<file path="src/rtl/sram_mem_controller_if.sv">
// Bus bundle between the MEM stage and the SRAM controller, plus the
// SRAM pin-side signals. The controller uses the slave view.
interface sram_mem_controller_if #(
    parameter int SRAM_AW = 18
);
    logic               rd_en;
    logic               wr_en;
    logic [31:0]        address;
    logic [31:0]        wdata;
    logic [31:0]        rdata;
    logic               ready;
    logic [SRAM_AW-1:0] sram_addr;
    logic [15:0]        sram_dq_out;
    logic [15:0]        sram_dq_in;
    logic               sram_dq_oe;
    logic               sram_we_n;
    logic               sram_oe_n;

    modport slave (
        input  rd_en, wr_en, address, wdata, sram_dq_in,
        output rdata, ready, sram_addr, sram_dq_out, sram_dq_oe, sram_we_n, sram_oe_n
    );

    modport master (
        output rd_en, wr_en, address, wdata, sram_dq_in,
        input  rdata, ready, sram_addr, sram_dq_out, sram_dq_oe, sram_we_n, sram_oe_n
    );
endinterface

</file>
<file path="src/rtl/sram_mem_controller.sv">
// Word-to-half-word SRAM controller. A 32-bit MEM-stage access becomes a
// LO then HI half-word access, each WAIT_CYCLES clocks long. ready stays
// low from the request cycle until the single DONE cycle.
module sram_mem_controller #(
    parameter int WAIT_CYCLES = 3,
    parameter int BASE_ADDR   = 1024,
    parameter int SRAM_AW     = 18
) (
    input  logic                  clk,
    input  logic                  rst,
    sram_mem_controller_if.slave  bus
);
    typedef enum logic [1:0] {IDLE, LO, HI, DONE} state_t;

    localparam logic [3:0] LAST = 4'(WAIT_CYCLES - 1);

    state_t      state, next_state;
    logic [3:0]  counter;
    logic        is_wr;
    logic        op;
    logic        last;
    logic [31:0] offset;
    logic        unused_offset;

    assign op     = bus.rd_en | bus.wr_en;
    assign last   = (counter == LAST);
    // Modular subtraction: addresses below BASE_ADDR wrap to the top of SRAM.
    assign offset = bus.address - 32'(BASE_ADDR);
    assign unused_offset = ^{offset[31:SRAM_AW+1], offset[1:0]};

    // State register.
    always_ff @(posedge clk or posedge rst) begin
        if (rst) state <= IDLE;
        else     state <= next_state;
    end

    // Next-state logic: each phase lasts WAIT_CYCLES cycles, DONE always
    // drops back to IDLE so back-to-back requests see one IDLE cycle.
    always_comb begin
        next_state = state;
        case (state)
            IDLE:    if (op)   next_state = LO;
            LO:      if (last) next_state = HI;
            HI:      if (last) next_state = DONE;
            default:           next_state = IDLE;
        endcase
    end

    // Datapath: phase counter, latched op type, SRAM address/data and read
    // capture. Address and write data change only at phase boundaries so
    // they are stable around the we_n rising edge.
    always_ff @(posedge clk or posedge rst) begin
        if (rst) begin
            counter         <= '0;
            is_wr           <= 1'b0;
            bus.rdata       <= '0;
            bus.sram_addr   <= '0;
            bus.sram_dq_out <= '0;
        end else begin
            case (state)
                IDLE: begin
                    counter <= '0;
                    if (op) begin
                        is_wr         <= bus.wr_en;   // write wins over read
                        bus.sram_addr <= {offset[SRAM_AW:2], 1'b0};
                        if (bus.wr_en) bus.sram_dq_out <= bus.wdata[15:0];
                    end
                end
                LO: begin
                    if (last) begin
                        counter          <= '0;
                        bus.sram_addr[0] <= 1'b1;
                        if (is_wr) bus.sram_dq_out   <= bus.wdata[31:16];
                        else       bus.rdata[15:0]   <= bus.sram_dq_in;
                    end else begin
                        counter <= counter + 4'd1;
                    end
                end
                HI: begin
                    if (last) begin
                        counter <= '0;
                        if (!is_wr) bus.rdata[31:16] <= bus.sram_dq_in;
                    end else begin
                        counter <= counter + 4'd1;
                    end
                end
                default: counter <= '0;
            endcase
        end
    end

    // Outputs: strobes per phase; we_n rises on the last cycle of a write
    // phase to give address/data hold time.
    always_comb begin
        bus.ready      = 1'b0;
        bus.sram_dq_oe = 1'b0;
        bus.sram_we_n  = 1'b1;
        bus.sram_oe_n  = 1'b1;
        case (state)
            IDLE: bus.ready = !op;
            LO, HI: begin
                if (is_wr) begin
                    bus.sram_dq_oe = 1'b1;
                    bus.sram_we_n  = last;
                end else begin
                    bus.sram_oe_n  = 1'b0;
                end
            end
            default: bus.ready = 1'b1;
        endcase
    end
endmodule

</file>
<file path="src/flat_wrapper.sv">
// flat-port wrapper written by rule: the top's interface ports become plain ports
module sram_mem_controller_flat 
#(
    parameter int WAIT_CYCLES = 3,
    parameter int BASE_ADDR   = 1024,
    parameter int SRAM_AW     = 18
)
  (clk, rst, bus_rd_en, bus_wr_en, bus_address, bus_wdata, bus_sram_dq_in, bus_rdata, bus_ready, bus_sram_addr, bus_sram_dq_out, bus_sram_dq_oe, bus_sram_we_n, bus_sram_oe_n);
  sram_mem_controller_if #(.SRAM_AW(SRAM_AW)) bus_i ();
  input  logic clk;
  input  logic rst;
  input wire logic [$bits(bus_i.rd_en)-1:0] bus_rd_en;
  input wire logic [$bits(bus_i.wr_en)-1:0] bus_wr_en;
  input wire logic [$bits(bus_i.address)-1:0] bus_address;
  input wire logic [$bits(bus_i.wdata)-1:0] bus_wdata;
  input wire logic [$bits(bus_i.sram_dq_in)-1:0] bus_sram_dq_in;
  output wire logic [$bits(bus_i.rdata)-1:0] bus_rdata;
  output wire logic [$bits(bus_i.ready)-1:0] bus_ready;
  output wire logic [$bits(bus_i.sram_addr)-1:0] bus_sram_addr;
  output wire logic [$bits(bus_i.sram_dq_out)-1:0] bus_sram_dq_out;
  output wire logic [$bits(bus_i.sram_dq_oe)-1:0] bus_sram_dq_oe;
  output wire logic [$bits(bus_i.sram_we_n)-1:0] bus_sram_we_n;
  output wire logic [$bits(bus_i.sram_oe_n)-1:0] bus_sram_oe_n;
  assign bus_i.rd_en = bus_rd_en;
  assign bus_i.wr_en = bus_wr_en;
  assign bus_i.address = bus_address;
  assign bus_i.wdata = bus_wdata;
  assign bus_i.sram_dq_in = bus_sram_dq_in;
  assign bus_rdata = bus_i.rdata;
  assign bus_ready = bus_i.ready;
  assign bus_sram_addr = bus_i.sram_addr;
  assign bus_sram_dq_out = bus_i.sram_dq_out;
  assign bus_sram_dq_oe = bus_i.sram_dq_oe;
  assign bus_sram_we_n = bus_i.sram_we_n;
  assign bus_sram_oe_n = bus_i.sram_oe_n;
  sram_mem_controller #(.WAIT_CYCLES(WAIT_CYCLES), .BASE_ADDR(BASE_ADDR), .SRAM_AW(SRAM_AW)) u_core (.clk(clk), .rst(rst), .bus(bus_i));
endmodule
</file>
<file path="config.mk">
export PLATFORM = asap7
export DESIGN_NAME = sram_mem_controller_flat
export DESIGN_NICKNAME = d
export VERILOG_FILES = /design/src/rtl/sram_mem_controller_if.sv /design/src/rtl/sram_mem_controller.sv /design/src/flat_wrapper.sv
export SDC_FILE = /design/constraint.sdc
export NUM_CORES = 1
export LEC_CHECK = 0
export BUFFER_PORTS_ARGS = -buffer_cell BUFx4_ASAP7_75t_R
export CAP_MARGIN = 20
export CELL_PAD_IN_SITES_DETAIL_PLACEMENT = 0
export CELL_PAD_IN_SITES_GLOBAL_PLACEMENT = 1
export CORE_AREA = 1 1 12.4 12.6
export CORNER = TC
export CTS_CLUSTER_DIAMETER = 15
export DETAILED_ROUTE_END_ITERATION = 8
export DIE_AREA = 0 0 13.4 13.6
export GPL_TIMING_DRIVEN = 0
export PLACE_DENSITY = 0.95
export SLEW_MARGIN = 5
export SYNTH_ARGS = -nofsm -noshare
export SYNTH_HDL_FRONTEND = slang
export SYNTH_SLANG_ARGS = --single-unit
</file>
<file path="constraint.sdc">
# times in ps, capacitances in fF
create_clock -name clk -period 640 [get_ports clk]
set_input_delay 0 -clock clk [delete_from_list [all_inputs] [get_ports clk]]
set_output_delay 0 -clock clk [all_outputs]
set_load 5 [all_outputs]
</file>
<file path="asap7_excerpts/config.mk">
# Excerpt of asap7/config.mk
# A value set with ?= is a default, which the design's own settings replace.
export DONT_USE_CELLS          = *x1p*_ASAP7* *xp*_ASAP7*
export DONT_USE_CELLS          += SDF* ICG*
export PLACE_DENSITY ?= 0.60
export MIN_ROUTING_LAYER       ?= M2
export MIN_CLK_ROUTING_LAYER   ?= M4
export MAX_ROUTING_LAYER       ?= M7
</file>
<file path="asap7_excerpts/tech.lef">
# Excerpt of asap7/lef/asap7_tech_1x_201209.lef
LAYER M2
  TYPE ROUTING ;
  DIRECTION HORIZONTAL ;
  WIDTH 0.018 ;
  PITCH 0.045 0.036 ;
END M2
LAYER M3
  TYPE ROUTING ;
  DIRECTION VERTICAL ;
  PITCH 0.036 ;
  WIDTH 0.018 ;
END M3
LAYER M4
  TYPE ROUTING ;
  DIRECTION HORIZONTAL ;
  PITCH 0.048 ;
  WIDTH 0.024 ;
END M4
LAYER M5
  TYPE ROUTING ;
  DIRECTION VERTICAL ;
  PITCH 0.048 ;
  WIDTH 0.024 ;
END M5
LAYER M6
  TYPE ROUTING ;
  DIRECTION HORIZONTAL ;
  PITCH 0.064 ;
  WIDTH 0.032 ;
END M6
LAYER M7
  TYPE ROUTING ;
  DIRECTION VERTICAL ;
  PITCH 0.064 ;
  WIDTH 0.032 ;
  TYPE ROUTING ;
  DIRECTION VERTICAL ;
END M7
# Excerpt of asap7/lef/asap7sc7p5t_28_R_1x_220121a.lef
SITE asap7sc7p5t
  CLASS CORE ;
  SIZE 0.054 BY 0.270 ;
END asap7sc7p5t
</file>
<file path="asap7_excerpts/setRC.tcl">
# Excerpt of asap7/setRC.tcl
# kohm/um and fF/um, for estimates until the routed wires are extracted.
set_layer_rc -layer M2 -resistance 4.62311E-02 -capacitance 1.84542E-01
set_layer_rc -layer M3 -resistance 3.63251E-02 -capacitance 1.53955E-01
set_layer_rc -layer M4 -resistance 2.03083E-02 -capacitance 1.89434E-01
set_layer_rc -layer M5 -resistance 1.93005E-02 -capacitance 1.71593E-01
set_layer_rc -layer M6 -resistance 1.18619E-02 -capacitance 1.76146E-01
set_layer_rc -layer M7 -resistance 1.25311E-02 -capacitance 1.47030E-01
set_wire_rc -signal -resistance 3.23151E-02 -capacitance 1.73323E-01
set_wire_rc -clock -resistance 5.13971E-02 -capacitance 1.44549E-01
</file>
<file path="asap7_excerpts/cells.lib">
/* Parts of the Liberty data used for synthesis and timing (excerpt, values as in the source).
   Cells: for some kinds of gate, the type with the most instances after synthesis of the first run.
   It also covers part of the worst setup path after layout of the first run. Some of that path's
   arcs have their delay table, in full. Of an arc's conditions, only those that set its delay on
   the path are kept. Units and nominal conditions, the same in each file, are given once. Other
   cells, attributes and tables are omitted. */
/* asap7/lib/NLDM/asap7sc7p5t_INVBUF_RVT_TT_nldm_220122.lib.gz */
library (asap7sc7p5t_INVBUF_RVT_TT_nldm_211120) {
  delay_model : table_lookup;
  capacitive_load_unit (1,ff);
  leakage_power_unit : "1pW";
  time_unit : "1ps";
  voltage_unit : "1V";
  input_threshold_pct_fall : 50;
  input_threshold_pct_rise : 50;
  nom_temperature : 25;
  nom_voltage : 0.7;
  output_threshold_pct_fall : 50;
  output_threshold_pct_rise : 50;
  slew_lower_threshold_pct_fall : 10;
  slew_lower_threshold_pct_rise : 10;
  slew_upper_threshold_pct_fall : 90;
  slew_upper_threshold_pct_rise : 90;
  operating_conditions (PVT_0P7V_25C) {
    process : 1;
    temperature : 25;
    voltage : 0.7;
  }
  lu_table_template (delay_template_7x7_x1) {
    variable_1 : input_net_transition;
    variable_2 : total_output_net_capacitance;
  }
  cell (BUFx6f_ASAP7_75t_R) {
    area : 0.1458;
    pin (Y) {
      direction : output;
      function : "A";
      max_capacitance : 184.32;
      timing () {
        related_pin : "A";
        timing_sense : positive_unate;
        timing_type : combinational;
        cell_rise (delay_template_7x7_x1) {
          index_1 ("5, 10, 20, 40, 80, 160, 320");
          index_2 ("2.88, 5.76, 11.52, 23.04, 46.08, 92.16, 184.32");
          values ( \
            "14.6889, 17.1104, 21.3629, 29.3102, 44.8283, 75.684, 137.297", \
            "16.4199, 18.8364, 23.095, 31.0416, 46.5694, 77.4367, 139.047", \
            "19.7255, 22.1322, 26.3731, 34.3126, 49.7557, 80.5637, 142.182", \
            "24.7103, 27.1907, 31.4782, 39.4574, 54.9336, 85.8037, 147.427", \
            "31.5073, 34.1041, 38.4662, 46.4557, 61.9693, 92.7839, 154.335", \
            "40.4254, 43.3018, 47.886, 55.9021, 71.342, 102.21, 164.215", \
            "51.7087, 55.0676, 60.1395, 68.4044, 83.7605, 114.497, 176.085" \
          );
        }
      }
    }
    pin (A) {
      direction : input;
      capacitance : 1.20287;
    }
  }
  cell (INVx1_ASAP7_75t_R) {
    area : 0.04374;
    leakage_power () {
      value : 51.1588;
    }
    pin (Y) {
      direction : output;
      function : "!A";
      max_capacitance : 46.08;
    }
    pin (A) {
      direction : input;
      capacitance : 0.619928;
    }
  }
}
/* asap7/lib/NLDM/asap7sc7p5t_OA_RVT_TT_nldm_211120.lib.gz */
library (asap7sc7p5t_OA_RVT_TT_nldm_211120) {
  lu_table_template (delay_template_7x7_x1) {
    variable_1 : input_net_transition;
    variable_2 : total_output_net_capacitance;
  }
  cell (OA21x2_ASAP7_75t_R) {
    area : 0.10206;
    leakage_power () {
      value : 177.822;
    }
    pin (Y) {
      direction : output;
      function : "(A1 * B) + (A2 * B)";
      max_capacitance : 92.16;
      timing () {
        related_pin : "B";
        timing_sense : positive_unate;
        timing_type : combinational;
        when : "(A1 * !A2)";
        cell_rise (delay_template_7x7_x1) {
          index_1 ("5, 10, 20, 40, 80, 160, 320");
          index_2 ("1.44, 2.88, 5.76, 11.52, 23.04, 46.08, 92.16");
          values ( \
            "21.7928, 25.4705, 31.8497, 43.6419, 66.6094, 112.272, 203.448", \
            "22.9436, 26.6196, 33.0126, 44.8115, 67.7867, 113.45, 204.626", \
            "25.2324, 28.9025, 35.2839, 47.0827, 70.0692, 115.737, 206.917", \
            "29.2952, 33.0099, 39.4472, 51.2875, 74.2873, 119.955, 211.137", \
            "35.3927, 39.2085, 45.718, 57.6294, 80.7269, 126.425, 217.599", \
            "43.9124, 47.909, 54.5765, 66.5786, 89.7647, 135.739, 226.766", \
            "55.1543, 59.5648, 66.5564, 78.8002, 101.9, 147.681, 239.123" \
          );
        }
      }
    }
    pin (A1) {
      direction : input;
      capacitance : 0.554684;
    }
    pin (A2) {
      direction : input;
      capacitance : 0.584891;
    }
    pin (B) {
      direction : input;
      capacitance : 0.572654;
    }
  }
}
/* asap7/lib/NLDM/asap7sc7p5t_SEQ_RVT_TT_nldm_220123.lib */
library (asap7sc7p5t_SEQ_RVT_TT_nldm_220123) {
  cell (DFFASRHQNx1_ASAP7_75t_R) {
    area : 0.37908;
    leakage_power () {
      value : 288.555;
    }
    pin (QN) {
      direction : output;
      function : "IQN";
      max_capacitance : 46.08;
    }
    pin (CLK) {
      direction : input;
      capacitance : 0.462899;
    }
    pin (D) {
      direction : input;
      capacitance : 0.561679;
    }
    pin (RESETN) {
      direction : input;
      capacitance : 0.73979;
    }
    pin (SETN) {
      direction : input;
      capacitance : 1.07945;
    }
    ff (IQN,IQNN) {
      clear : "!SETN";
      clocked_on : "CLK";
      next_state : "!D";
      preset : "!RESETN";
    }
  }
}
/* asap7/lib/NLDM/asap7sc7p5t_SIMPLE_RVT_TT_nldm_211120.lib.gz */
library (asap7sc7p5t_SIMPLE_RVT_TT_nldm_211120) {
  lu_table_template (delay_template_7x7_x1) {
    variable_1 : input_net_transition;
    variable_2 : total_output_net_capacitance;
  }
  cell (NOR2x1_ASAP7_75t_R) {
    area : 0.08748;
    pin (Y) {
      direction : output;
      function : "(!A * !B)";
      max_capacitance : 46.08;
      timing () {
        related_pin : "A";
        timing_sense : negative_unate;
        timing_type : combinational;
        cell_fall (delay_template_7x7_x1) {
          index_1 ("5, 10, 20, 40, 80, 160, 320");
          index_2 ("0.72, 1.44, 2.88, 5.76, 11.52, 23.04, 46.08");
          values ( \
            "8.83461, 11.2902, 16.0554, 25.5098, 44.2262, 81.657, 156.35", \
            "10.4794, 12.9493, 17.715, 27.2421, 45.9406, 83.2895, 157.99", \
            "13.661, 16.4268, 21.2972, 30.6636, 49.3392, 86.7716, 161.498", \
            "18.1092, 21.9899, 28.065, 37.7846, 56.781, 93.8669, 168.34", \
            "24.4864, 29.4085, 37.7984, 50.833, 71.2877, 108.57, 182.611", \
            "33.0952, 39.8485, 51.2644, 69.1063, 96.1583, 137.733, 211.773", \
            "45.3213, 54.3711, 69.6452, 93.8672, 130.264, 186.34, 269.013" \
          );
        }
      }
    }
    pin (A) {
      direction : input;
      capacitance : 1.00136;
    }
    pin (B) {
      direction : input;
      capacitance : 1.01718;
    }
  }
}
</file>
After elaboration in Yosys (flattened, before gate mapping):

Index checks and enable logic that the tools add are counted.

* register bits after elaboration: 73
* input bits: 84
* output and inout port bits: 70
* logic and storage cells: 50

* add/subtract/negate cells: 2
* eq/ne operators: 8
* multiplexer cells: 20
* bitwise gates (word level): 2
* reductions and logical operators: 10

Operators with widths (count)
* 16-bit two-way mux: 4
* 16-bit case mux with 2 select lines: 1
* 19-bit by 11-bit subtractor with 19-bit output, second input constant: 1
* 3-bit AND reduction: 4
* 4-bit two-way mux: 2
* 2-bit by 1-bit != test with 1-bit output, second input constant: 4
* 1-bit two-way mux: 7
* 2-bit two-way mux: 3
* 2-bit case mux with 3 select lines: 1
* 5-bit AND reduction: 1
* 4-bit by 1-bit adder with 4-bit output, second input constant: 1
* 4-bit by 2-bit equality test with 1-bit output, second input constant: 1
* 1-bit case mux with 2 select lines: 2
* 2-bit by 1-bit equality test with 1-bit output, second input constant: 1
* 2-bit equality test, second input constant: 1
* 2-bit logical NOT: 1
* 2-bit != test, second input constant: 1
* 2-bit AND reduction: 1
* 2-bit nonzero test: 1
* 2-bit OR reduction: 1
* 1-bit logical NOT: 1
* 1-bit inverter: 1
* 1-bit bitwise OR: 1

Longest topological paths before layout:

Gate-level depths: netlist of the first run.

* depth in word-level cells: 3
* mapped depth: 6
* gate-level depth less buffers: 4

Worst setup path before layout of the first run:

No wires, ideal clock.

* kind: register to register
* from: register u_core.counter[0]
* to: register, netlist name u_core.bus.rdata[16]
* library setup time: 18.8 ps
* arrival: 223.0 ps
* required time: 621.2 ps
* setup slack: 398.2 ps
* cell stages (with the launch flop): 6
* path buffers: 1
* period minus slack after synthesis: 241.8 ps
* path through: DFFASRHQNx1 AND2x2 AND5x2 BUFx3 AO21x1 OA21x2

* word-level cells in the longest chain between the ends: 2

Ends and longest elaborated chain
* start, declared: line sram_mem_controller.sv:18 `logic [3:0] counter;`
* start signal, assigned: line sram_mem_controller.sv:76 `counter <= counter + 4'd1;`
* start signal, assigned: line sram_mem_controller.sv:84 `counter <= counter + 4'd1;`
* 4-bit by 2-bit equality test with 1-bit output: line sram_mem_controller.sv:26 `assign last = (counter == LAST);`
* 3-bit AND reduction (no line)

No other way between the ends.
A chain may end at the register's enable or synchronous reset.

Final worst setup path of the first run:

* from: register u_core.state[0]
* to: output port bus_ready

* word-level cells in the longest chain between the ends: 3
* elaborated cells on any way between the ends: 5
* classes of those cells: eq/ne: 2; mux: 1; reduce/logical: 2

Ends and longest elaborated chain
* start, declared: line sram_mem_controller.sv:17 `state_t state, next_state;`
* start signal, assigned: line sram_mem_controller.sv:34 `else state <= next_state;`
* 2-bit by 1-bit equality test with 1-bit output or 2-bit equality test (tied branches): line sram_mem_controller.sv:99 `case (state)`
* 2-bit OR reduction (no line)
* 1-bit case mux with 2 select lines *: line sram_mem_controller.sv:99
* end, declared: line flat_wrapper.sv:18 `output wire logic [$bits(bus_i.ready)-1:0] bus_ready;`

Every way passes the cells marked *; elsewhere a longest branch is shown, timed or not.

Use of the excerpt's cells after synthesis of the first run:

Cells by type
* INVx1: count 74, total area 3.237 µm²
* DFFASRHQNx1: count 73, total area 27.673 µm²
* OA21x2: count 61, total area 6.226 µm²
* BUFx6f: count 5, total area 0.729 µm²
* NOR2x1: count 1, total area 0.087 µm²
* other types (24): count 167, total area 16.709 µm²
* total: count 381, total area 54.660 µm²

Worst setup path after layout of the first run, arc by arc:

Loads are pin plus wire capacitance. Wire resistance can move a delay away from a plain table lookup.

* kind: register to output
* clock arrival at the launching flip-flop: 61.2 ps

Arc by arc
* DFFASRHQNx1: timing arc CLK to QN, edge in and out rise to rise, wire delay to the input 0.0 ps, slew at the input 22.0 ps, fanout 1, output load 1.22 fF, arc delay 60.5 ps, arrival at the output 121.7 ps
* BUFx6f: timing arc A to Y, edge in and out rise to rise, wire delay to the input 0.0 ps, slew at the input 23.8 ps, fanout 7, output load 7.27 fF, arc delay 23.7 ps, arrival at the output 145.4 ps
* AND2x2: timing arc B to Y, edge in and out rise to rise, wire delay to the input 0.9 ps, slew at the input 16.3 ps, fanout 2, output load 2.17 fF, arc delay 24.7 ps, arrival at the output 171.0 ps
* OA21x2: timing arc B to Y, edge in and out rise to rise, wire delay to the input 0.3 ps, slew at the input 16.0 ps, fanout 1, output load 0.66 fF, arc delay 22.3 ps, arrival at the output 193.7 ps
* BUFx2: timing arc A to Y, edge in and out rise to rise, wire delay to the input 0.0 ps, slew at the input 8.8 ps, fanout 10, output load 8.35 fF, arc delay 32.5 ps, arrival at the output 226.2 ps
* BUFx3: timing arc A to Y, edge in and out rise to rise, wire delay to the input 0.6 ps, slew at the input 42.4 ps, fanout 10, output load 7.84 fF, arc delay 35.1 ps, arrival at the output 261.9 ps
* NOR2x1: timing arc A to Y, edge in and out rise to fall, wire delay to the input 1.4 ps, slew at the input 29.1 ps, fanout 1, output load 0.59 fF, arc delay 15.1 ps, arrival at the output 278.3 ps
* BUFx4: timing arc A to Y, edge in and out fall to fall, wire delay to the input 0.0 ps, slew at the input 14.1 ps, fanout 1, output load 5.26 fF, arc delay 32.1 ps, arrival at the output 310.4 ps

* arrival: 311.0 ps
* required time: 640.0 ps
* setup slack: 329.0 ps

==> summary.md, run 1 <==
| Metric | Value |
|---|---|
| Layout area overhead | 53.9% |
| CP Data Arrival Time | a little over 300 ps |
| Clk sinks | 73 |
| Cell Rows | 42 |
| Largest net degree at the start of global routing | 27 |
| Vias in the first global route | 4778 |
| Synth Register Bits | 73 |
| Fin crit share | about half |
| RSZ-0062 raised after global routing | false |
| WL/cell | 1.76 um |
| Most common cell after layout, fill and taps aside | BUFx4 |
| Crit-path max FO | 10 |
| Final hold viol count | 0 |
| Area of the mapped netlist | between 50 and 60 um2 |
| Final setup TNS | 0 ps |
| Synth Warn # | 1 |
| Avg Vias per Cell | 6.07 |
| Final setup fails | 0 |
| Max Cap Viol | 0 |
| Post-route ant nets | 0 |
| Mapped Avg Cell Area | 0.143 um2 |
| Commonest non-fill, non-tap cells in the layout | BUFx4, BUFx2, INVx1, DFFASRHQNx1, TIEHIx1 |
| Core Footprint | 129 um2 |
| Via Count | slightly below 5000 |
| GR Util All Layers | 9.48% |
| Chip width | 13.4 um |
| Clock Tree Buf Depth | 2 |
| FMAX | 3220 MHz |
| Pwr per Cell Area | approximately 11000 nW/um2 |
| Htree depth | 3 |
| Worst-Skew Late Latency | between 60 and 70 ps |
| Share of cells above drive strength 1 | 52.3% |
| Die area | 182 um2 |
| Diodes inserted | 0 |
| Iter 0 DRT Violations | 84 |
| DP Worst Slack | approximately 370 ps |
| CP Launch Type | flip-flop |
| Drt first pass iters | 4 |
| Worst-Margin Slew | 118 ps |
| Synth unique cells | 29 |
| VDD IR max | 3.80 mV |
| CTS root buf | BUFx4 |
| HPWL reported at the end of detailed placement | just under 1000 um |
| Max-slew violation count | 0 |
| TritonCTS clock tree | done |
| Period minus WS final | 311 ps |
| Worst Hold Class | input pin to flip-flop |
| Die H | 13.6 um |
| GRT overflow | 0 |
| Slew headroom | 63.2% |
| # nets final | between 700 and 800 |
| Status | finished clean |
| Cells after Synth | 381 |
| Initial Util | 42.5% |
| Max Clock Skew | 3.28 ps |
| Ranking of synthesized cells by area | DFFASRHQNx1, OA21x2, AO21x1 |
| CTS buffer count | 9 |
| Seq/Total Area, Yosys | 50.6% |
| Routed WL | between 1000 and 1500 um |
| Largest area contributor in the netlist | DFFASRHQNx1 |
| Total power | between 0.9 and 1 mW |
| Clock transition at the registers of the reported paths | 26 ps |
| Worst Path Required | ~640 ps |
| GP Congestion | 0.545 |
| Setup ws final | 329 ps |
| Yosys top cell area share | 50.6% |
| Kind of critical path | flip-flop to output port |
| Number of remaining DRC errors | 0 |
| IO Pins | 154 |
| First-pass GRT wire length | between 2000 and 2500 um |
| PortBufs | 138 |
| LEAKAGE | 65.8 nW |
| Nature of the critical path endpoint | output port |
-- kinds of logic after synthesis --
kind of cell    synth area share, %
xor+xnor                       2.11
compound gates                 26.3
other cells                  0.0800
buf+inv                        10.0
simple gates                   10.9
flops                          50.6
-- metrics by stage --
| stage | area, um2 | hold WS, ps | std cells | util [%] |
|---|---|---|---|---|
| 2_1_floorplan | 57.8 | 9.89 | 453 | - |
| 3_3_place_gp | 74.3 | 35.5 | 675 | 57.8 |
| 3_5_place_dp | 75.0 | 35.9 | 677 | 58.3 |
| 4_1_cts | 83.6 | 0.0717 | 788 | 65.0 |
| 5_1_grt | 84.1 | -0.330 | 795 | 65.4 |
| 6_report | 84.1 | 1.79 | 795 | 65.4 |
-- repair_timing --
item	4_1_cts	5_1_grt
hold buffers	96	7
gates resized for setup	0	0
endpoints found under the hold margin	87	11
setup buffers	0	0
-- per-layer routing --
metal	global-route usage (%)	share of wire (%)	up-vias	routed length [um]
M1	-	-	1838	-
M2	19.5	34	2535	479
M3	19.4	49	375	685
M4	4.17	12	77	169
M5	3.26	4.5	0	63
M6	0	0	0	0
M7	0	0	-	0
-- synth_stat cells --
| library cell | number |
|---|---|
| DFFASRHQNx1 | 73 |
| AOI22x1 | 1 |
| OR4x1 | 3 |
| AO21x2 | 1 |
| TIEHIx1 | 1 |
| XNOR2x1 | 2 |
| AO32x1 | 1 |
| AND3x1 | 8 |
| AND5x2 | 2 |
| OR3x1 | 19 |
| INVx4 | 1 |
| AND2x2 | 7 |
| NAND2x1 | 8 |
| OA21x2 | 61 |
| XNOR2x2 | 2 |
| AOI21x1 | 4 |
| BUFx6f | 5 |
| NOR2x1 | 1 |
| INVx1 | 74 |
| AO21x1 | 53 |
| OR2x2 | 10 |
| INVx2 | 1 |
| BUFx3 | 4 |
| OR5x1 | 1 |
| BUFx2 | 14 |
| OAI21x1 | 3 |
| NAND2x2 | 2 |
| AO221x1 | 16 |
| XOR2x2 | 3 |
-- power by group --
part	internal, mW	switching, mW
clock	0.0386	0.0471
sequential	0.216	0.0233
combinational	0.278	0.303
total	0.533	0.373
-- path summary, 6_finish.rpt --
kind | start | to | slack (ps) | cells after the start
worst max-delay path | u_core.state[0]$_DFFE_PP0P_ | bus_ready | 329 | 7
worst min-delay path | bus_rd_en | u_core.bus.sram_addr[4]$_DFFE_PP0P_ | 2 | 4
worst max register to register | u_core.counter[0]$_DFF_PP0_ | u_core.bus.rdata[9]$_DFFE_PP0P_ | 363 | 6
worst min register to register | u_core.bus.sram_addr[11]$_DFFE_PP0P_ | u_core.bus.sram_addr[11]$_DFFE_PP0P_ | 60 | 1
max in group asynchronous | rst | u_core.bus.rdata[19]$_DFFE_PP0P_ | 555 | 5
min in group asynchronous | rst | u_core.bus.sram_addr[13]$_DFFE_PP0P_ | 2 | 4
-- worst max-delay path: stages, from the launching register on --
cell and delay (ps):
DFFASRHQNx1 60, BUFx6f 24, AND2x2 25, OA21x2 22, BUFx2 32, BUFx3 35, NOR2x1 15, BUFx4 32
-- registers in the layout, indices dropped and copies added, names as in the netlist --
| name | count |
|---|---|
| u_core.counter | 4 |
| u_core.is_wr | 1 |
| u_core.bus.rdata | 32 |
| u_core.state | 2 |
| u_core.bus.sram_dq_out | 16 |
| u_core.bus.sram_addr | 18 |
-- final cells by class --
cell class | instances | area, um2
fillers | 637 | 44.5
flip-flops and latches | 73 | 27.7
repair buffers | 243 | 22.2
multi-input cells | 208 | 21.5
inverters | 76 | 3.40
tie cells | 73 | 3.19
well taps | 84 | 2.45
plain buffers | 23 | 2.10
clock buffers | 11 | 1.27
clock inverters | 4 | 0.335
(Power assumes the default switching activity.)
==> run 2, diff against run 1 <==
--- a/config.mk
+++ b/config.mk
@@ -9,13 +9,13 @@
 export CAP_MARGIN = 20
 export CELL_PAD_IN_SITES_DETAIL_PLACEMENT = 0
 export CELL_PAD_IN_SITES_GLOBAL_PLACEMENT = 1
-export CORE_AREA = 1 1 12.4 12.6
+export CORE_AREA = 1 1 12.8 13
 export CORNER = TC
 export CTS_CLUSTER_DIAMETER = 15
 export DETAILED_ROUTE_END_ITERATION = 8
-export DIE_AREA = 0 0 13.4 13.6
+export DIE_AREA = 0 0 13.8 14
 export GPL_TIMING_DRIVEN = 0
-export PLACE_DENSITY = 0.95
+export PLACE_DENSITY = 0.93
 export SLEW_MARGIN = 5
 export SYNTH_ARGS = -nofsm -noshare
 export SYNTH_HDL_FRONTEND = slang
==> constraint.sdc (replaced) <==
# times in ps, capacitances in fF
create_clock -name clk -period 315 [get_ports clk]
set_input_delay 0 -clock clk [delete_from_list [all_inputs] [get_ports clk]]
set_output_delay 0 -clock clk [all_outputs]
set_load 5 [all_outputs]
==> run 2 against run 1 <==
Critical path depth is 1 lower. Cell area grew 1.2%. Largest cell class unchanged. Critical path type unchanged. Global-route usage decreased by 0.49 points. Worst setup slack worse by 310 ps. Sequential share of layout area is 0.39 points lower. Count of clock-buffer cells in the layout increased by 2.
==> summary.md, run 2 (synthesized netlist as in run 1, its figures left out) <==
| Metric | Value |
|---|---|
| Top flop regs | u_core.bus.rdata (32), u_core.bus.sram_addr (18), u_core.bus.sram_dq_out (16) |
| Path length in cells of the critical path | 6 (-1) |
| GP Congestion | 0.537 (-1.5%) |
| Initial Util | 39.1% (-3.4 points) |
| Hold Crit Depth | 4 (unchanged) |
| CP Data Arrival Time | 301 ps (-10 ps) |
| Avg Vias per Cell | 6.04 (-0.53%) |
| LEAKAGE | 66.9 nW (+1.6%) |
| Buf/Inv on CP | 4 (unchanged) |
| Max-slew violation count | 0 (unchanged) |
| Biggest register | u_core.bus.rdata |
| Clock Tree Buf Depth | 2 (unchanged) |
| Largest net degree at the start of global routing | 32 (+19%) |
| Footprint of the multi-input gates | 21.5 um2 (unchanged) |
| Via Count | 4890 (+1.3%) |
| Iter 0 DRT Violations | 85 (+1.2%) |
| DR WL M3 | 696 um (+1.6%) |
| HPWL reported at the end of detailed placement | 994 um (+0.30%) |
| Nature of the critical path endpoint | output port |
| Routed WL | 1400 um (+0.29%) |
| GRT overflow | 0 (unchanged) |
| Final hold viol count | 0 (unchanged) |
| CTS root buf | BUFx4 |
| Most common cell after layout, fill and taps aside | BUFx4 |
| Period minus WS final | 301 ps |
| Status | finished clean |
| Htree depth | 3 (unchanged) |
| Hold Startpoint | bus_sram_dq_in[2] |
| VDD IR max | 5.45 mV (+44%) |
| Pwr per Cell Area | 21800 nW/um2 (+100%) |
| Core Footprint | 140 um2 (+8.8%) |
| Max Clock Skew | 3.64 ps (+0.362 ps) |
| Drt first pass iters | 4 (unchanged) |
| Clk sinks | 73 (unchanged) |
| RSZ-0062 raised after global routing | false |
| CTS buffer count | 9 (unchanged) |
| Vias in the first global route | 4761 (-0.36%) |
| First-pass GRT wire length | 2250 um (+0.76%) |
| Reg-to-Reg Start | u_core.state[1]$_DFFE_PP0P_ |
| Register area | 27.7 um2 (unchanged) |
| Layout area overhead | 55.7% |
| Cell Rows | 44 (+4.8%) |
| Placed Cells | 681 (+0.59%) |
| R2r worst-path depth | 7 (+1) |
| Final setup fails | 0 (unchanged) |
| Largest register FFs | 32 (unchanged) |
| Critical Path, Cell by Cell | BUFx6f -> BUFx3 -> XOR2x2 -> AND3x1 -> INVx1 -> BUFx4 |
| CP max-delay cell | DFFASRHQNx1 |
| FF-to-FF End | u_core.bus.rdata[23]$_DFFE_PP0P_ |
| Clock transition at the registers of the reported paths | 23 ps (-3 ps) |
| WL/cell | 1.73 um (-1.6%) |
| Delay-heaviest family, CP | buffers and inverters |
| Crit-path max FO | 10 (unchanged) |
| Slew headroom | 74.2% (+11 points) |
| IO Pins | 154 (unchanged) |
| Die H | 14 um (+2.9%) |
| Worst-Margin Slew | 82.6 ps (-35.2 ps) |
| Worst Path Required | 315 ps (-325 ps) |
| Kind of critical path | flip-flop to output port |
| Fin cells | 810 (+1.9%) |
| PortBufs | 138 (unchanged) |
| Worst-Skew Late Latency | 62 ps (about the same) |
| Fillers | 709 (+11%) |
| Final setup TNS | 0 ps (unchanged) |
| Max Cap Viol | 0 (unchanged) |
| CP max stage delay | 62 ps (+2 ps) |
| Share of cells above drive strength 1 | 53.0% (+0.73 points) |
| CP Launch Type | flip-flop |
| R2r setup slk | 25 ps (-338 ps) |
| M4 WL | 137 um (-19%) |
| # nets final | 801 (+1.3%) |
| WL M2 | 500 um (+4.4%) |
| Worst Hold Class | input pin to flip-flop |
| Layout Utilization | 60.9% (-4.5 points) |
| Die area | 193 um2 (+6.0%) |
| TritonCTS clock tree | done |
| Commonest non-fill, non-tap cells in the layout | BUFx4, BUFx2, INVx1, DFFASRHQNx1, TIEHIx1 |
| FMAX | 3320 MHz |
| GR Util All Layers | 8.98% (-0.49 points) |
| Fin crit share | 95.5% |
| Diodes inserted | 0 (unchanged) |
| Hold Path Sink | u_core.bus.rdata[2]$_DFFE_PP0P_ |
| Post-route ant nets | 0 (unchanged) |
| Chip width | 13.8 um (+3.0%) |
| Number of remaining DRC errors | 0 (unchanged) |
==> run 2: changes by cell type in the layout (fill, tap and decap cells not counted) <==
cell / delta
BUFx2: +9
BUFx3: +2
BUFx10: +1
BUFx12f: +1
BUFx16f: -1
INVx3: -1
==> run 2: worst reg2reg max path, stage by stage (launching register included) <==
cell and delay (ps):
DFFASRHQNx1 68, BUFx3 29, INVx2 22, AND5x2 56, BUFx3 38, AO21x1 24, OA21x2 21, BUFx2 17
==> run 2: stage by stage <==
step / setup WS [ps] / instance area [um2] / hold WS (ps) / total power, mW
after floorplan: 73.2 / 57.8 / 9.89 / 1.32
after global placement: 47.1 / 74.5 / 35.8 / 1.62
after detailed placement: 46.0 / 75.1 / 34.8 / 1.64
after CTS: 4.33 / 84.4 / 0.298 / 1.86
after global routing: 1.27 / 85.1 / 0.443 / 1.92
final: 14.2 / 85.1 / 3.72 / 1.86
==> run 2: worst max-delay path by stage <==
stage                                startpoint                          endpoint  slack, ps
floorplan           u_core.counter[0]$_DFF_PP0_  u_core.bus.rdata[16]$_DFFE_PP0P_         73
finish              u_core.state[0]$_DFFE_PP0P_                     bus_sram_we_n         14
global route        u_core.state[0]$_DFFE_PP0P_                     bus_sram_we_n          1
detailed placement  u_core.state[1]$_DFFE_PP0P_  u_core.bus.rdata[19]$_DFFE_PP0P_         46
global placement                            rst   u_core.bus.rdata[7]$_DFFE_PP0P_         47
CTS                 u_core.state[0]$_DFFE_PP0P_                     bus_sram_we_n          4
==> run 2: final cells by class <==
type	instances	area share, %
Sequential cell	73	32.5
Timing Repair Buffer	255	27.1
Multi-Input combinational cell	208	25.2
Inverter	76	3.99
Tie cell	73	3.75
Tap cell	88	3.01
Buffer	21	2.31
Clock buffer	13	1.82
Clock inverter	3	0.308
==> run 2: routing by layer <==
metal	global-route usage, %	up-vias	part of all wire [%]
M7	0	-	0
M6	0	0	0
M5	3.40	0	4.7
M4	2.89	77	9.8
M3	18.6	351	50
M2	19.0	2602	36
M1	-	1860	-
==> run 2: timing repair <==
action | CTS | global route
setup buffers | 1 | 0
endpoints found under the hold margin | 84 | 18
setup endpoints to repair | 2 | 2
gates cloned | 0 | 0
pin swaps | 0 | 1
hold buffers | 103 | 11
resized for setup | 0 | 2
==> run 2: power by group <==
| part | internal [mW] | total [mW] | switching [mW] |
|---|---|---|---|
| Clock | 0.0935 | 0.191 | 0.0977 |
| Sequential | 0.440 | 0.486 | 0.0465 |
| Combinational | 0.567 | 1.18 | 0.615 |
| Total | 1.10 | 1.86 | 0.759 |
==> run 3, diff against run 2 <==
--- a/config.mk
+++ b/config.mk
@@ -5,16 +5,18 @@
 export SDC_FILE = /design/constraint.sdc
 export NUM_CORES = 1
 export LEC_CHECK = 0
+export ABC_AREA = 1
 export BUFFER_PORTS_ARGS = -buffer_cell BUFx4_ASAP7_75t_R
 export CAP_MARGIN = 20
 export CELL_PAD_IN_SITES_DETAIL_PLACEMENT = 0
 export CELL_PAD_IN_SITES_GLOBAL_PLACEMENT = 1
-export CORE_AREA = 1 1 12.8 13
+export CORE_AREA = 1 1 13.4 13.6
 export CORNER = TC
 export CTS_CLUSTER_DIAMETER = 15
 export DETAILED_ROUTE_END_ITERATION = 8
-export DIE_AREA = 0 0 13.8 14
+export DIE_AREA = 0 0 14.4 14.6
 export GPL_TIMING_DRIVEN = 0
+export MAX_ROUTING_LAYER = M5
 export PLACE_DENSITY = 0.93
 export SLEW_MARGIN = 5
 export SYNTH_ARGS = -nofsm -noshare
==> run 3 against run 2 <==
Critical path depth is the same. Clock power grew 3%. Synthesized cell count grew 19%. Die area grew 8.8%. Global-route usage grew 2.4 points. Register-to-register slack is essentially flat. Hold slack gained 0.062 ps. Synthesized area grew 13%. Maximum frequency shrank 0.37%. Worst setup slack lost 1.1 ps. Routed wire length is essentially flat. Power grew 11%. Largest power group unchanged.
==> summary.md, run 3 <==
| Metric | Value |
|---|---|
| Status | finished clean |
| Post-synth top flop | DFFASRHQNx1 |
| Layout Utilization | 61.1% (+0.20 points) |
| Worst Path Required | 315 ps (about the same) |
| Avg Vias per Cell | 5.43 (-10%) |
| Share of cells above drive strength 1 | 40.6% (-12 points) |
| Max-slew violation count | 0 (unchanged) |
| Core Footprint | 154 um2 (+9.8%) |
| Routed WL | 1400 um (about the same) |
| Synth unique cells | 27 (-6.9%) |
| Delay-heaviest family, CP | buffers and inverters |
| Count leader, synth | NAND2x1 |
| GR Util All Layers | 11.4% (+2.4 points) |
| Max Cap Viol | 0 (unchanged) |
| Worst-Margin Slew | 86.5 ps (+3.93 ps) |
| Ranking of synthesized cells by area | DFFASRHQNx1, NAND2x1, NAND3x1 |
| Worst Hold Class | input pin to flip-flop |
| Synth Warn # | 1 (unchanged) |
| VDD IR max | 5.94 mV (+8.9%) |
| Die area | 210 um2 (+8.8%) |
| Critical Path, Cell by Cell | NAND2x1 -> NOR2x1 -> BUFx3 -> INVx4 -> AND2x2 -> BUFx4 |
| Mapped Avg Cell Area | 0.136 um2 (-5.5%) |
| Final setup fails | 0 (unchanged) |
| Setup ws final | 13.1 ps (-1.13 ps) |
| Buf/Inv on CP | 3 (-1) |
| Number of remaining DRC errors | 0 (unchanged) |
| Fin crit share | 95.8% (+0.36 points) |
| Clock Tree Buf Depth | 2 (unchanged) |
| Final setup TNS | 0 ps (unchanged) |
| TritonCTS clock tree | done |
| Synth Register Bits | 73 (unchanged) |
| Vias in the first global route | 5137 (+7.9%) |
| Initial Util | 40.1% (+1.1 points) |
| Pwr per Cell Area | 22100 nW/um2 (+1.1%) |
| CP Launch Type | flip-flop |
| Top flop regs | u_core.bus.rdata (32), u_core.bus.sram_addr (18), u_core.bus.sram_dq_out (16) |
| HPWL reported at the end of detailed placement | 1040 um (+4.8%) |
| Cell Rows | 46 (+4.5%) |
| Crit-path max FO | 10 (unchanged) |
| Die H | 14.6 um (+4.3%) |
| Slew headroom | 73.0% (-1.2 points) |
| Final hold viol count | 0 (unchanged) |
| Drt first pass iters | 2 (-2) |
| FMAX | 3310 MHz (-0.37%) |
| Seq/Total Area, Yosys | 44.9% (-5.7 points) |
| GRT overflow | 0 (unchanged) |
| Chip width | 14.4 um (+4.3%) |
| First-pass GRT wire length | 2370 um (+5.4%) |
| Nature of the critical path endpoint | output port |
| CP max stage delay | 67 ps (+5 ps) |
| Largest net degree at the start of global routing | 30 (-6.3%) |
| Iter 0 DRT Violations | 53 (-38%) |
| Max Clock Skew | 4.08 ps (+0.445 ps) |
| Commonest non-fill, non-tap cells in the layout | BUFx4, BUFx2, NAND2x1 |
| Most common cell after layout, fill and taps aside | BUFx4 |
| PortBufs | 138 (unchanged) |
| Diodes inserted | 0 (unchanged) |
| Biggest register | u_core.bus.rdata |
| Post-Place Cell Area | 82.2 um2 (+9.6%) |
| Post-route design area | 93.8 um2 (+10%) |
| Total power | 2.07 mW (+11%) |
| LEAKAGE | 71.1 nW (+6.3%) |
| Largest register FFs | 32 (unchanged) |
| # nets final | 894 (+12%) |
| DR WL M3 | 706 um (+1.4%) |
| DP Worst Slack | 32.6 ps (-13.4 ps) |
| CP max-delay cell | DFFASRHQNx1 |
| Largest area contributor in the netlist | DFFASRHQNx1 |
| WL M2 | 518 um (+3.6%) |
| Post-route ant nets | 0 (unchanged) |
| Worst-Skew Late Latency | 63 ps (about the same) |
| CTS buffer count | 9 (unchanged) |
| Post-synth top cells | NAND2x1, INVx1, DFFASRHQNx1, OAI21x1, NAND3x1 |
| CTS root buf | BUFx4 |
| Period minus WS final | 302 ps (+1.13 ps) |
| Layout area overhead | 52.1% |
| Yosys top cell area share | 44.9% (-5.7 points) |
| RSZ-0062 raised after global routing | false |
| GP Congestion | 0.608 (+13%) |
| WL/cell | 1.55 um (-11%) |
| M4 WL | 94 um (-31%) |
| Area of the mapped netlist | 61.7 um2 (+13%) |
| Htree depth | 3 (unchanged) |
| Via Count | 4928 (+0.78%) |
| CP Data Arrival Time | 302 ps (about the same) |
| Cells after Synth | 455 (+19%) |
| Clock transition at the registers of the reported paths | 24 ps (+2 ps) |
| Fraction of registers with async set/reset | 100% (unchanged) |
| IO Pins | 154 (unchanged) |
| Clk sinks | 73 (unchanged) |
| Kind of critical path | flip-flop to output port |
==> run 3: cell type report <==
cell class,instances,area (um2)
multi-input cells,274,27.9
flip-flops and latches,73,27.7
well taps,92,2.68
repair buffers,273,24.5
tie cells,73,3.19
plain buffers,19,2.04
fillers,784,59.8
clock inverters,3,0.233
clock buffers,13,1.60
inverters,87,3.94
==> run 3: metal layers <==
metal	part of all wire, %	global-route usage (%)
M2	37	18.0
M3	50	18.4
M4	6.7	2.37
M5	5.8	3.83
M6	0	-
M7	0	-
==> run 3: where the power goes <==
part | switching (mW) | internal, mW | total (mW)
Combinational | 0.798 | 0.545 | 1.34
Clock | 0.0982 | 0.0981 | 0.196
Sequential | 0.0690 | 0.463 | 0.532
==> run 3: worst paths after layout <==
check	startpoint	end	slack, ps	cells past startpoint
min in group asynchronous	rst	u_core.counter[2]$_DFF_PP0_	11	5
hold reg to reg	u_core.bus.rdata[17]$_DFFE_PP0P_	u_core.bus.rdata[17]$_DFFE_PP0P_	55	1
setup reg to reg	u_core.state[0]$_DFFE_PP0P_	u_core.bus.sram_dq_out[10]$_DFFE_PP0P_	23	10
setup / recovery	u_core.state[1]$_DFFE_PP0P_	bus_ready	13	6
max in group asynchronous	rst	u_core.bus.sram_addr[12]$_DFFE_PP0P_	198	7
hold / removal	bus_sram_dq_in[8]	u_core.bus.rdata[8]$_DFFE_PP0P_	4	5
==> run 3: metrics by stage <==
step | std cells | hold slack [ps]
3_5_place_dp | 759 | 32.3
2_1_floorplan | 527 | 4.34
5_1_grt | 907 | 0.208
3_3_place_gp | 757 | 32.4
6_report | 907 | 3.79
4_1_cts | 903 | 0.155
==> run 3: kinds of logic (layout without fill, tap and decap cells) <==
group                  after synthesis  count (layout)  synth area share, %
AO/OA/AOI/OAI                       64              64                 11.2
XOR/XNOR                             3               3                0.780
flip-flops                          73              73                 44.9
other                                1              73               0.0709
buffers and inverters              107             395                 9.72
AND/OR/NAND/NOR                    207             207                 33.4
==> run 3: worst register-to-register path: cells and delay by family, from the launching register on <==
kind,cells,stage delay [ps]
simple gates,3,49
buf+inv,6,145
flops,1,66
compound gates,1,15
==> run 3: timing repair <==
item,in CTS,in global routing
gates resized for setup,3,0
cloned,0,0
endpoints found under the setup margin,2,1
endpoints found under the hold margin,89,2
hold buffers,127,2
setup buffers,2,2
